===== src/rtl/phase_sequencer.sv =====
// Modulo-64 frame phase counter with first/last slot strobes
// for sequencing the shared equalizer filter datapath.
module phase_sequencer #(
   parameter int unsigned COUNT_WIDTH = 6,
   parameter int unsigned RESET_VALUE = 63
) (
   input  logic                   clk,
   input  logic                   rst,
   input  logic                   clk_enable,
   output logic [COUNT_WIDTH-1:0] current_count,
   output logic                   phase_0,
   output logic                   phase_63
);

   localparam logic [COUNT_WIDTH-1:0] CntRst  = COUNT_WIDTH'(RESET_VALUE);
   localparam logic [COUNT_WIDTH-1:0] CntOne  = COUNT_WIDTH'(1);
   localparam logic [COUNT_WIDTH-1:0] CntLast = '1;

   logic [COUNT_WIDTH-1:0] count_q;
   logic [COUNT_WIDTH-1:0] count_d;

   // Natural wrap of the adder gives the 63 -> 0 rollover.
   always_comb begin
      count_d = count_q;
      if (clk_enable) begin
         count_d = count_q + CntOne;
      end
   end

   always_ff @(posedge clk or posedge rst) begin
      if (rst) begin
         count_q <= CntRst;
      end else begin
         count_q <= count_d;
      end
   end

   // Strobes are unregistered so a re-enable raises them in the same cycle.
   always_comb begin
      current_count = count_q;
      phase_0       = clk_enable && (count_q == '0);
      phase_63      = clk_enable && (count_q == CntLast);
   end

endmodule


===== config.mk =====
export PLATFORM = ihp-sg13g2
export DESIGN_NAME = phase_sequencer
export DESIGN_NICKNAME = d
export VERILOG_FILES = /design/src/rtl/phase_sequencer.sv
export SDC_FILE = /design/constraint.sdc
export NUM_CORES = 1
export LEC_CHECK = 0
export BUFFER_PORTS_ARGS = -buffer_cell sg13g2_buf_2
export CORE_AREA = 20 20 83 86
export CTS_CLUSTER_DIAMETER = 60
export CTS_CLUSTER_SIZE = 5
export DETAILED_ROUTE_END_ITERATION = 8
export DIE_AREA = 0 0 103 106
export PLACE_DENSITY_LB_ADDON = 0.2
export REMOVE_ABC_BUFFERS = 1
export SYNTH_ARGS = -nofsm -noshare
export SYNTH_HDL_FRONTEND = slang
export SYNTH_SLANG_ARGS = --single-unit

===== constraint.sdc =====
create_clock -name clk -period 1.27 [get_ports clk]
set_clock_uncertainty 0.2 [all_clocks]
set_input_delay 0.254 -clock clk [delete_from_list [all_inputs] [get_ports clk]]
set_output_delay 0.254 -clock clk [all_outputs]
set_load 0.03 [all_outputs]

==> qor.csv, run 1 <==
metric;value;unit
IO Count;11;
Synth top area share;0.5606;
Syn Area/Cell;18.08;um2
CTS Buf Count;3;
CTS Buffer Depth;2;
Post-Syn Area;524.4;um2
P per Cell Area;1242;nW/um2
min-delay worst type;register to register;
max-cap viol count;0;
1st-iter DRT viols;17;
initial antenna violation count;0;
Fillers;286;
First-pass DRT Iterations;2;
most common cell after layout, fill and taps aside;buf_2;
die width;103;um
Routability Congestion;0.4563;
Row Count;16;
max-fanout violation count;0;
Clk pin slew, worst setup/hold paths;0.04;ns
status;finished clean;
area leader, netlist;dfrbpq_1;
nets@finish;53;
share of cells above drive strength 1;0.3542;
Worst-Margin Slew;0.1773;ns
GRT Util Overall;0.01618;
Tapcell Cnt;0;
final core occ;0.1865;
Tot Pwr;874.4;uW
footprint of the multi-input gates;192.3;um2
fin. max-slew vios;0;
Crit Path Class;register to output port;
CORE AREA;3774;um2
Hold Vio Cnt, Final;0;
Max Clock Freq;789.6;MHz
Reg area;297.6;um2
vias per std cell;4.646;
Area growth syn-to-layout;34.26;%
# diodes;0;
vias in the first global route;256;
Die H;106;um
root buf cell;buf_2;
FF-to-FF setup slack;0.29;ns
Overflow after GRT;0;
maximum vdd drop;0.002315;V
routed vias;223;
Synth Register Bits;6;
Max-Slew Margin vs Limit;0.9293;
LEAKAGE;0.1931;uW
final antenna-violating net count;0;
Worst Setup End Kind;output port;
Worst-Skew Late Latency;0.14;ns
CTS HTree Levels;1;
Final Critical Period;1.266;ns
DRT Wirelength;1063;um
Arrival @ worst endpoint;0.81;ns
Initial Utilization;0.1389;
wire length per cell;22.15;um
first-pass GRT wire length;1720;um
# setup viols final;0;
synth warn;1;
input/output buffers;10;
Seq/Total Area, Yosys;0.5606;
Gate Count Post-Synth;29;
commonest non-fill, non-tap cells in the layout;buf_2, inv_1, buf_1, xnor2_1, dfrbpq_1;
clock sink count;6;
DRC viols;0;
DIE AREA;10920;um2
Unique masters post-synth;14;
largest net degree at the start of global routing;7;
RSZ-0062 raised after global routing;true;
period utilization;0.9972;
CP Launch Type;register;
Largest register FFs;6;
hpwl dp;895.5;um
synth top area cells;dfrbpq_1, xnor2_1, inv_1, nand4_1, nor4_2;
WP data required;0.82;ns
CP Max Fanout;2;
CTS tree;built;
-- area by class of cell --
class                           instances  share of cell area
Multi-Input combinational cell         16              0.2732
Inverter                                7             0.05412
Timing Repair Buffer                   16              0.2113
Sequential cell                         6              0.4227
Clock buffer                            3             0.03866
-- cell usage after synthesis (all sizes together) --
cell and instances:
xnor2 4, and2 1, o21ai 1, nand3 1, nor2 1, nand4 2
nor4 2, dfrbpq 6, nand2 1, xor2 1, inv 7, or2 1
nand2b 1
-- worst paths after layout --
path	startpoint	to	cells past startpoint
min reg2reg	current_count[5]	current_count[5]	2
max reg2reg	current_count[0]	current_count[4]	4
max	current_count[4]	phase_63	4
min in group asynchronous	rst	current_count[4]	2
max in group asynchronous	rst	current_count[2]	2
min	current_count[5]	current_count[5]	2
-- timing repair --
action / in CTS / in global routing
resized for setup: 2 / 2
setup buffers: 0 / 2
pin swaps: 1 / 3
hold buffers: 0 / 0
endpoints found under the setup margin: 2 / 2
hold endpoints to repair: 0 / 0
-- worst max-delay path, cell delays in order (launching register included) --
cell and delay [ns]:
dfrbpq_2 0.18, or2_1 0.11, nor4_2 0.15, and2_1 0.14, buf_8 0.08
-- per-layer routing --
layer	GRT usage	up-vias	routed length (um)
Metal2	0.03770	89	602
Metal5	0	-	0
Metal1	-	134	-
Metal3	0.02831	0	461
Metal4	0	0	0
-- cell families after synthesis --
| group | count (synthesis) | share of synthesized area |
|---|---|---|
| XOR/XNOR | 5 | 0.1384 |
| buffers and inverters | 7 | 0.07266 |
| AND/OR/NAND/NOR | 10 | 0.2111 |
| flip-flops | 6 | 0.5606 |
| AO/OA/AOI/OAI | 1 | 0.01730 |
-- stage by stage --
stage | instance area (um2) | hold slack (ns) | cells | setup slack [ns] | setup TNS, ns
2_1_floorplan | 524.4 | 0.07325 | 29 | 0.1598 | 0
3_3_place_gp | 644.1 | 0.1296 | 43 | 0.03284 | 0
3_5_place_dp | 644.1 | 0.1314 | 43 | 0.03841 | 0
4_1_cts | 685.8 | 0.1324 | 46 | -0.03066 | -0.03066
5_1_grt | 704.0 | 0.1696 | 48 | -0.06721 | -0.1113
6_report | 704.0 | 0.1371 | 48 | 0.003594 | 0
-- where the power goes --
part / switching (uW) / internal, uW / total (uW)
Sequential: 46.5 / 395 / 441
Combinational: 205 / 140 / 344
Clock: 42.4 / 46.4 / 88.9
Note: power is estimated with default switching activity, not from simulation.
==> inputs of run 2 (changes only) <==
- PLACE_DENSITY: not set -> 0.41
- PLACE_DENSITY_LB_ADDON: 0.2 -> not set
==> run 2 against run 1 <==
Net effect:
- cell count grew 2.1%
- non-clock buffer count grew 1
- core utilization grew 0.14 points
- largest power group unchanged
- critical path type unchanged
- clock-buffer cell count is the same
- critical path depth is the same
- largest cell class unchanged
- power grew 1.5%
==> qor.csv, run 2 (synthesis gave the netlist of run 1 again) <==
metric;value;unit;change
Worst-Skew Late Latency;0.15;ns;was 0.14 ns
Tapcell Cnt;0;;unchanged
CORE AREA;3774;um2;unchanged
Placement Cell Area;644.1;um2;unchanged
First-pass DRT Iterations;4;;was 2
nets@finish;54;;was 53
Crit Path Class;register to output port;;unchanged
crit-path cells;or2_1 > nor4_2 > and2_1 > buf_8;;unchanged
CTS tree;built;;unchanged
clock sink count;6;;unchanged
DRC viols;0;;unchanged
DIE AREA;10920;um2;unchanged
Routability Congestion;0.4562;;was 0.4563
# diodes;0;;unchanged
Max Clock Freq;801.8;MHz;was 789.6 MHz
Row Count;16;;unchanged
worst r2r src;current_count[0];;unchanged
CTS Buf Count;3;;unchanged
crit-path leading delay family;simple AND/OR/NAND/NOR gates;;unchanged
Arrival @ worst endpoint;0.79;ns;was 0.81 ns
CP Max Fanout;2;;unchanged
fin. max-slew vios;0;;unchanged
FF-to-FF setup slack;0.26;ns;was 0.29 ns
Area growth syn-to-layout;35.29;%;was 34.26%
vias in the first global route;287;;was 256
CP Launch Type;register;;unchanged
period utilization;0.9820;;was 0.9972
RSZ-0062 raised after global routing;true;;unchanged
die width;103;um;unchanged
1st-iter DRT viols;45;;was 17
setup TNS;0;ns;unchanged
final antenna-violating net count;0;;unchanged
CTS Buffer Depth;2;;unchanged
# setup viols final;0;;unchanged
routed vias;263;;was 223
share of cells above drive strength 1;0.3265;;was 0.3542
maximum vdd drop;0.002161;V;was 0.002315 V
DRT Wirelength;1134;um;was 1063 um
min-delay worst type;input port to register;;was register to register
most common cell after layout, fill and taps aside;buf_2;;unchanged
first-pass GRT wire length;1785;um;was 1720 um
LEAKAGE;0.1927;uW;was 0.1931 uW
Initial Utilization;0.1389;;unchanged
critical path buffer and inverter count;1;;unchanged
Worst Setup End Kind;output port;;unchanged
final core occ;0.1880;;was 0.1865
Fillers;283;;was 286
crit path launch;current_count[4];;unchanged
crit-path max cell delay;0.18;ns;about the same
vias per std cell;5.367;;was 4.646
Reg2Reg Capture Point;current_count[4];;unchanged
critical path endpoint;phase_63;;unchanged
Worst path slowest cell;dfrbpq_1;;was dfrbpq_2
Worst-Margin Slew;0.1894;ns;was 0.1773 ns
Hold Vio Cnt, Final;0;;unchanged
cell depth of the worst flop-to-flop path;4;;unchanged
WP depth;4;;unchanged
Largest register FFs;6;;unchanged
post-route design area;709.4;um2;was 704.0 um2
IO Count;11;;unchanged
Final Critical Period;1.247;ns;was 1.266 ns
P per Cell Area;1251;nW/um2;was 1242 nW/um2
Max-Slew Margin vs Limit;0.9244;;was 0.9293
wire length per cell;23.14;um;was 22.15 um
initial antenna violation count;0;;unchanged
Die H;106;um;unchanged
CTS HTree Levels;1;;unchanged
commonest non-fill, non-tap cells in the layout;buf_2, inv_1, buf_1, dfrbpq_1, xnor2_1;;was buf_2, inv_1, buf_1, xnor2_1, dfrbpq_1
GRT Util Overall;0.01695;;was 0.01618
max-fanout violation count;0;;unchanged
input/output buffers;10;;unchanged
max-cap viol count;0;;unchanged
hpwl dp;889.3;um;was 895.5 um
largest net degree at the start of global routing;7;;unchanged
Clk pin slew, worst setup/hold paths;0.05;ns;was 0.04 ns
root buf cell;buf_2;;unchanged
status;finished clean;;unchanged
Overflow after GRT;0;;unchanged
WP data required;0.82;ns;about the same
Tot Pwr;887.7;uW;was 874.4 uW
## run 2: cell count changes in the layout (fill, tap and decap cells not counted), sizes merged
cell,before,now
buf,19,20
## run 2: per-stage QoR
| stage | setup WS (ns) | instances | hold slack [ns] |
|---|---|---|---|
| after global placement | 0.05287 | 43 | 0.1370 |
| after CTS | 0.003320 | 49 | 0.1546 |
| after floorplan | 0.1598 | 29 | 0.07325 |
| final | 0.02287 | 49 | 0.1494 |
| after global routing | -0.05639 | 49 | 0.1573 |
| after detailed placement | 0.04398 | 43 | 0.1392 |
## run 2: repair_timing
item,4_1_cts,5_1_grt
resized for setup,3,0
endpoints found under the setup margin,1,1
pin swaps,3,0
setup buffers,3,0
hold buffers,0,0
gates cloned,0,0
## run 2: worst min path at each step
stage | start | to | slack (ns) | cells after the start
global route | clk_enable | current_count[0] | 0.16 | 3
detailed placement | current_count[1] | current_count[1] | 0.14 | 1
global placement | current_count[4] | current_count[4] | 0.14 | 2
floorplan | current_count[0] | current_count[0] | 0.07 | 1
CTS | current_count[1] | current_count[1] | 0.15 | 1
finish | clk_enable | current_count[0] | 0.15 | 3
## run 2: worst register-to-register path, stage by stage (launching register included)
cell      delay (ns)
dfrbpq_1        0.18
nand2b_2        0.11
buf_1           0.10
nor4_1          0.17
xnor2_1         0.13
## run 2: layout make-up
| class | instances | area, um2 | area share |
|---|---|---|---|
| Timing Repair Buffer | 17 | 156.0 | 0.2199 |
| Inverter | 7 | 38.10 | 0.05371 |
| Sequential cell | 6 | 295.7 | 0.4169 |
| Multi-Input combinational cell | 16 | 192.3 | 0.2711 |
| Clock buffer | 3 | 27.22 | 0.03836 |
## run 2: metal layers
layer	wire (um)	part of all wire	up-vias	global-route usage
Metal1	-	-	138	-
Metal2	546	0.48	116	0.04322
Metal3	532	0.47	9	0.02600
Metal4	55	0.049	0	0.001379
Metal5	0	0	-	0
## run 2: where the power goes
group / internal (uW) / switching (uW) / total, uW
logic: 144 / 212 / 357
clock network: 46.5 / 47.2 / 93.9
registers: 391 / 45.7 / 437
==> inputs of run 3 (changes only) <==
- ABC_AREA: not set -> 1
==> run 3 against run 2 <==
Net effect:
- fmax rose by 1.9%
- area after synthesis stayed put
- cell area down 4.3%
- via count fell by 9.5%
- sequential share of layout area rose by 2.2 points
- critical path depth unchanged
==> qor.csv, run 3 <==
metric;value;unit;change
CORE AREA;3774;um2;unchanged
most common cell in the netlist;inv_1;;unchanged
CTS Buffer Depth;2;;unchanged
IO Count;11;;unchanged
combinational power share;0.372;;was 0.402
CTS tree;built;;unchanged
Reg2Reg Capture Point;current_count[5];;was current_count[4]
share of cells above drive strength 1;0.3958;;was 0.3265
GRT Util Overall;0.01541;;was 0.01695
DRT Wirelength;1044;um;was 1134 um
crit-path leading delay family;simple AND/OR/NAND/NOR gates;;unchanged
initial antenna violation count;0;;unchanged
DIE AREA;10920;um2;unchanged
Post-Syn Area;524.4;um2;unchanged
clock network power share;0.106;;about the same
CTS Buf Count;3;;unchanged
DRC viols;0;;unchanged
Tapcell Cnt;0;;unchanged
Area growth syn-to-layout;29.41;%;was 35.29%
Worst path slowest cell;dfrbpq_2;;was dfrbpq_1
First-pass DRT Iterations;2;;was 4
Fin Hold WS;0.07627;ns;was 0.1494 ns
worst r2r src;current_count[0];;unchanged
Max-Slew Margin vs Limit;0.9370;;was 0.9244
crit path launch;current_count[0];;was current_count[4]
internal power;539.8;uW;was 582.0 uW
synth warn;1;;unchanged
Initial Utilization;0.1389;;unchanged
setup TNS;0;ns;unchanged
area leader, netlist;dfrbpq_1;;unchanged
# diodes;0;;unchanged
Syn Area/Cell;15.89;um2;was 18.08 um2
commonest non-fill, non-tap cells in the layout;buf_2, inv_1, nand2_1, dfrbpq_1, nand3_1;;was buf_2, inv_1, buf_1, dfrbpq_1, xnor2_1
vias per std cell;4.958;;was 5.367
# setup viols final;0;;unchanged
Worst Setup End Kind;output port;;unchanged
switching share of power;0.3475;;was 0.3441
Worst-Skew Late Latency;0.14;ns;was 0.15 ns
Unique masters post-synth;14;;unchanged
LEAKAGE;0.1941;uW;was 0.1927 uW
Worst-Margin Slew;0.1580;ns;was 0.1894 ns
first-pass GRT wire length;1612;um;was 1785 um
most common cell after layout, fill and taps aside;buf_2;;unchanged
CP Max Fanout;4;;was 2
critical path endpoint;phase_63;;unchanged
Setup WS post-layout;0.04645;ns;was 0.02287 ns
min-delay worst type;input port to register;;unchanged
RSZ-0062 raised after global routing;true;;unchanged
Final Critical Period;1.224;ns;was 1.247 ns
P per Cell Area;1220;nW/um2;was 1251 nW/um2
largest net degree at the start of global routing;7;;unchanged
die width;103;um;unchanged
vias in the first global route;265;;was 287
status;finished clean;;unchanged
clock sink count;6;;unchanged
Clk pin slew, worst setup/hold paths;0.04;ns;was 0.05 ns
maximum vdd drop;0.004673;V;was 0.002161 V
hpwl dp;832.5;um;was 889.3 um
wire length per cell;21.75;um;was 23.14 um
Largest register FFs;6;;unchanged
Synth Register Bits;6;;unchanged
1st-iter DRT viols;25;;was 45
max-fanout violation count;0;;unchanged
CP Launch Type;register;;unchanged
Primary FF master, synth;dfrbpq_1;;unchanged
Row Count;16;;unchanged
Arrival @ worst endpoint;0.77;ns;was 0.79 ns
CTS HTree Levels;1;;unchanged
WP data required;0.82;ns;about the same
max-cap viol count;0;;unchanged
Max Clock Freq;817.3;MHz;was 801.8 MHz
crit-path cells;nor3_2 > nand4_1 > inv_1 > buf_4;;was or2_1 > nor4_2 > and2_1 > buf_8
final antenna-violating net count;0;;unchanged
pre-CTS setup slack;0.04871;ns;was 0.04398 ns
Routability Congestion;0.4792;;was 0.4562
Gate Count Post-Synth;33;;was 29
crit-path max cell delay;0.20;ns;was 0.18 ns
critical path buffer and inverter count;2;;was 1
WP depth;4;;unchanged
# hold bufs at CTS;0;;unchanged
input/output buffers;10;;unchanged
period utilization;0.9634;;was 0.9820
sequential share of power;0.521;;was 0.493
routed vias;238;;was 263
cell depth of the worst flop-to-flop path;5;;was 4
Tot Pwr;827.6;uW;was 887.7 uW
Net Switching;287.6;uW;was 305.4 uW
Seq/Total Area, Yosys;0.5606;;about the same
placed cells;44;;was 43
nets@finish;53;;was 54
Hold Vio Cnt, Final;0;;unchanged
most frequent cells after synthesis;inv_1, dfrbpq_1, nand2_1;;was inv_1, dfrbpq_1, xnor2_1
root buf cell;buf_2;;unchanged
Crit Path Class;register to output port;;unchanged
synth top area cells;dfrbpq_1, inv_1, nand2_1, nand3_1, a21oi_1;;was dfrbpq_1, xnor2_1, inv_1, nand4_1, nor4_2
Synth top area share;0.5606;;about the same
fin. max-slew vios;0;;unchanged
Finished Layout Cells;48;;was 49
Die H;106;um;unchanged
FF-to-FF setup slack;0.30;ns;was 0.26 ns
Overflow after GRT;0;;unchanged
[run 3: cell types whose count changed after synthesis, sizes merged]
| cell | change |
|---|---|
| nand3 | +2 |
| nor3 | +1 |
| a21oi | +2 |
| a22oi | +1 |
| o21ai | -1 |
| xnor2 | -3 |
| nand4 | -1 |
| and2 | -1 |
| nor4 | -1 |
| inv | +2 |
| or2 | -1 |
| nand2 | +4 |
[run 3: worst min-delay path by stage]
| stage | startpoint | endpoint | slack [ns] | depth (start not counted) |
|---|---|---|---|---|
| after floorplan | current_count[5] | current_count[5] | 0.07 | 2 |
| after global placement | current_count[5] | current_count[5] | 0.08 | 2 |
| after detailed placement | current_count[5] | current_count[5] | 0.08 | 2 |
| after CTS | clk_enable | current_count[0] | 0.07 | 2 |
| after global routing | clk_enable | current_count[0] | 0.08 | 2 |
| final | clk_enable | current_count[0] | 0.08 | 2 |
[run 3: cell families (layout without fill, tap and decap cells)]
group	Yosys count	count (layout)	synth area share
AND/OR/NAND/NOR	13	13	0.2249
buffers and inverters	9	24	0.1038
flip-flops	6	6	0.5606
XOR/XNOR	2	2	0.05537
AO/OA/AOI/OAI	3	3	0.05530
[run 3: cell type report]
type	instances	area (um2)
clock buffer	3	27.22
sequential	6	297.6
inverter	9	56.25
multi-input combinational	18	186.9
timing repair buffer	12	110.7
fill	282	3095
[run 3: metrics by stage]
stage | cell area, um2 | utilization
global placement | 622.3 | 0.1649
detailed placement | 622.3 | 0.1649
CTS | 649.6 | 0.1721
global route | 678.6 | 0.1798
finish | 678.6 | 0.1798
floorplan | 524.4 | -
[run 3: per-layer routing]
layer   track usage  wire length, um  vias up
Metal2      0.03770              621       97
Metal3      0.02567              412        2
Metal4            0               10        0
Metal5            0                0        -
Metal1            -                -      139
[run 3: power by group through the flow]
stage / Sequential (uW) / Combinational [uW] / Clock [uW]
2_1_floorplan: 418 / 204 / 0
3_3_place_gp: 430 / 304 / 0
3_5_place_dp: 429 / 306 / 0
4_1_cts: 426 / 308 / 92.3
5_1_grt: 440 / 344 / 97.8
6_report: 431 / 308 / 88.1
[run 3: timing repair]
action                                  in CTS  in global routing
setup buffers                                0                  1
gates resized for setup                      0                  5
endpoints found under the setup margin       0                  2
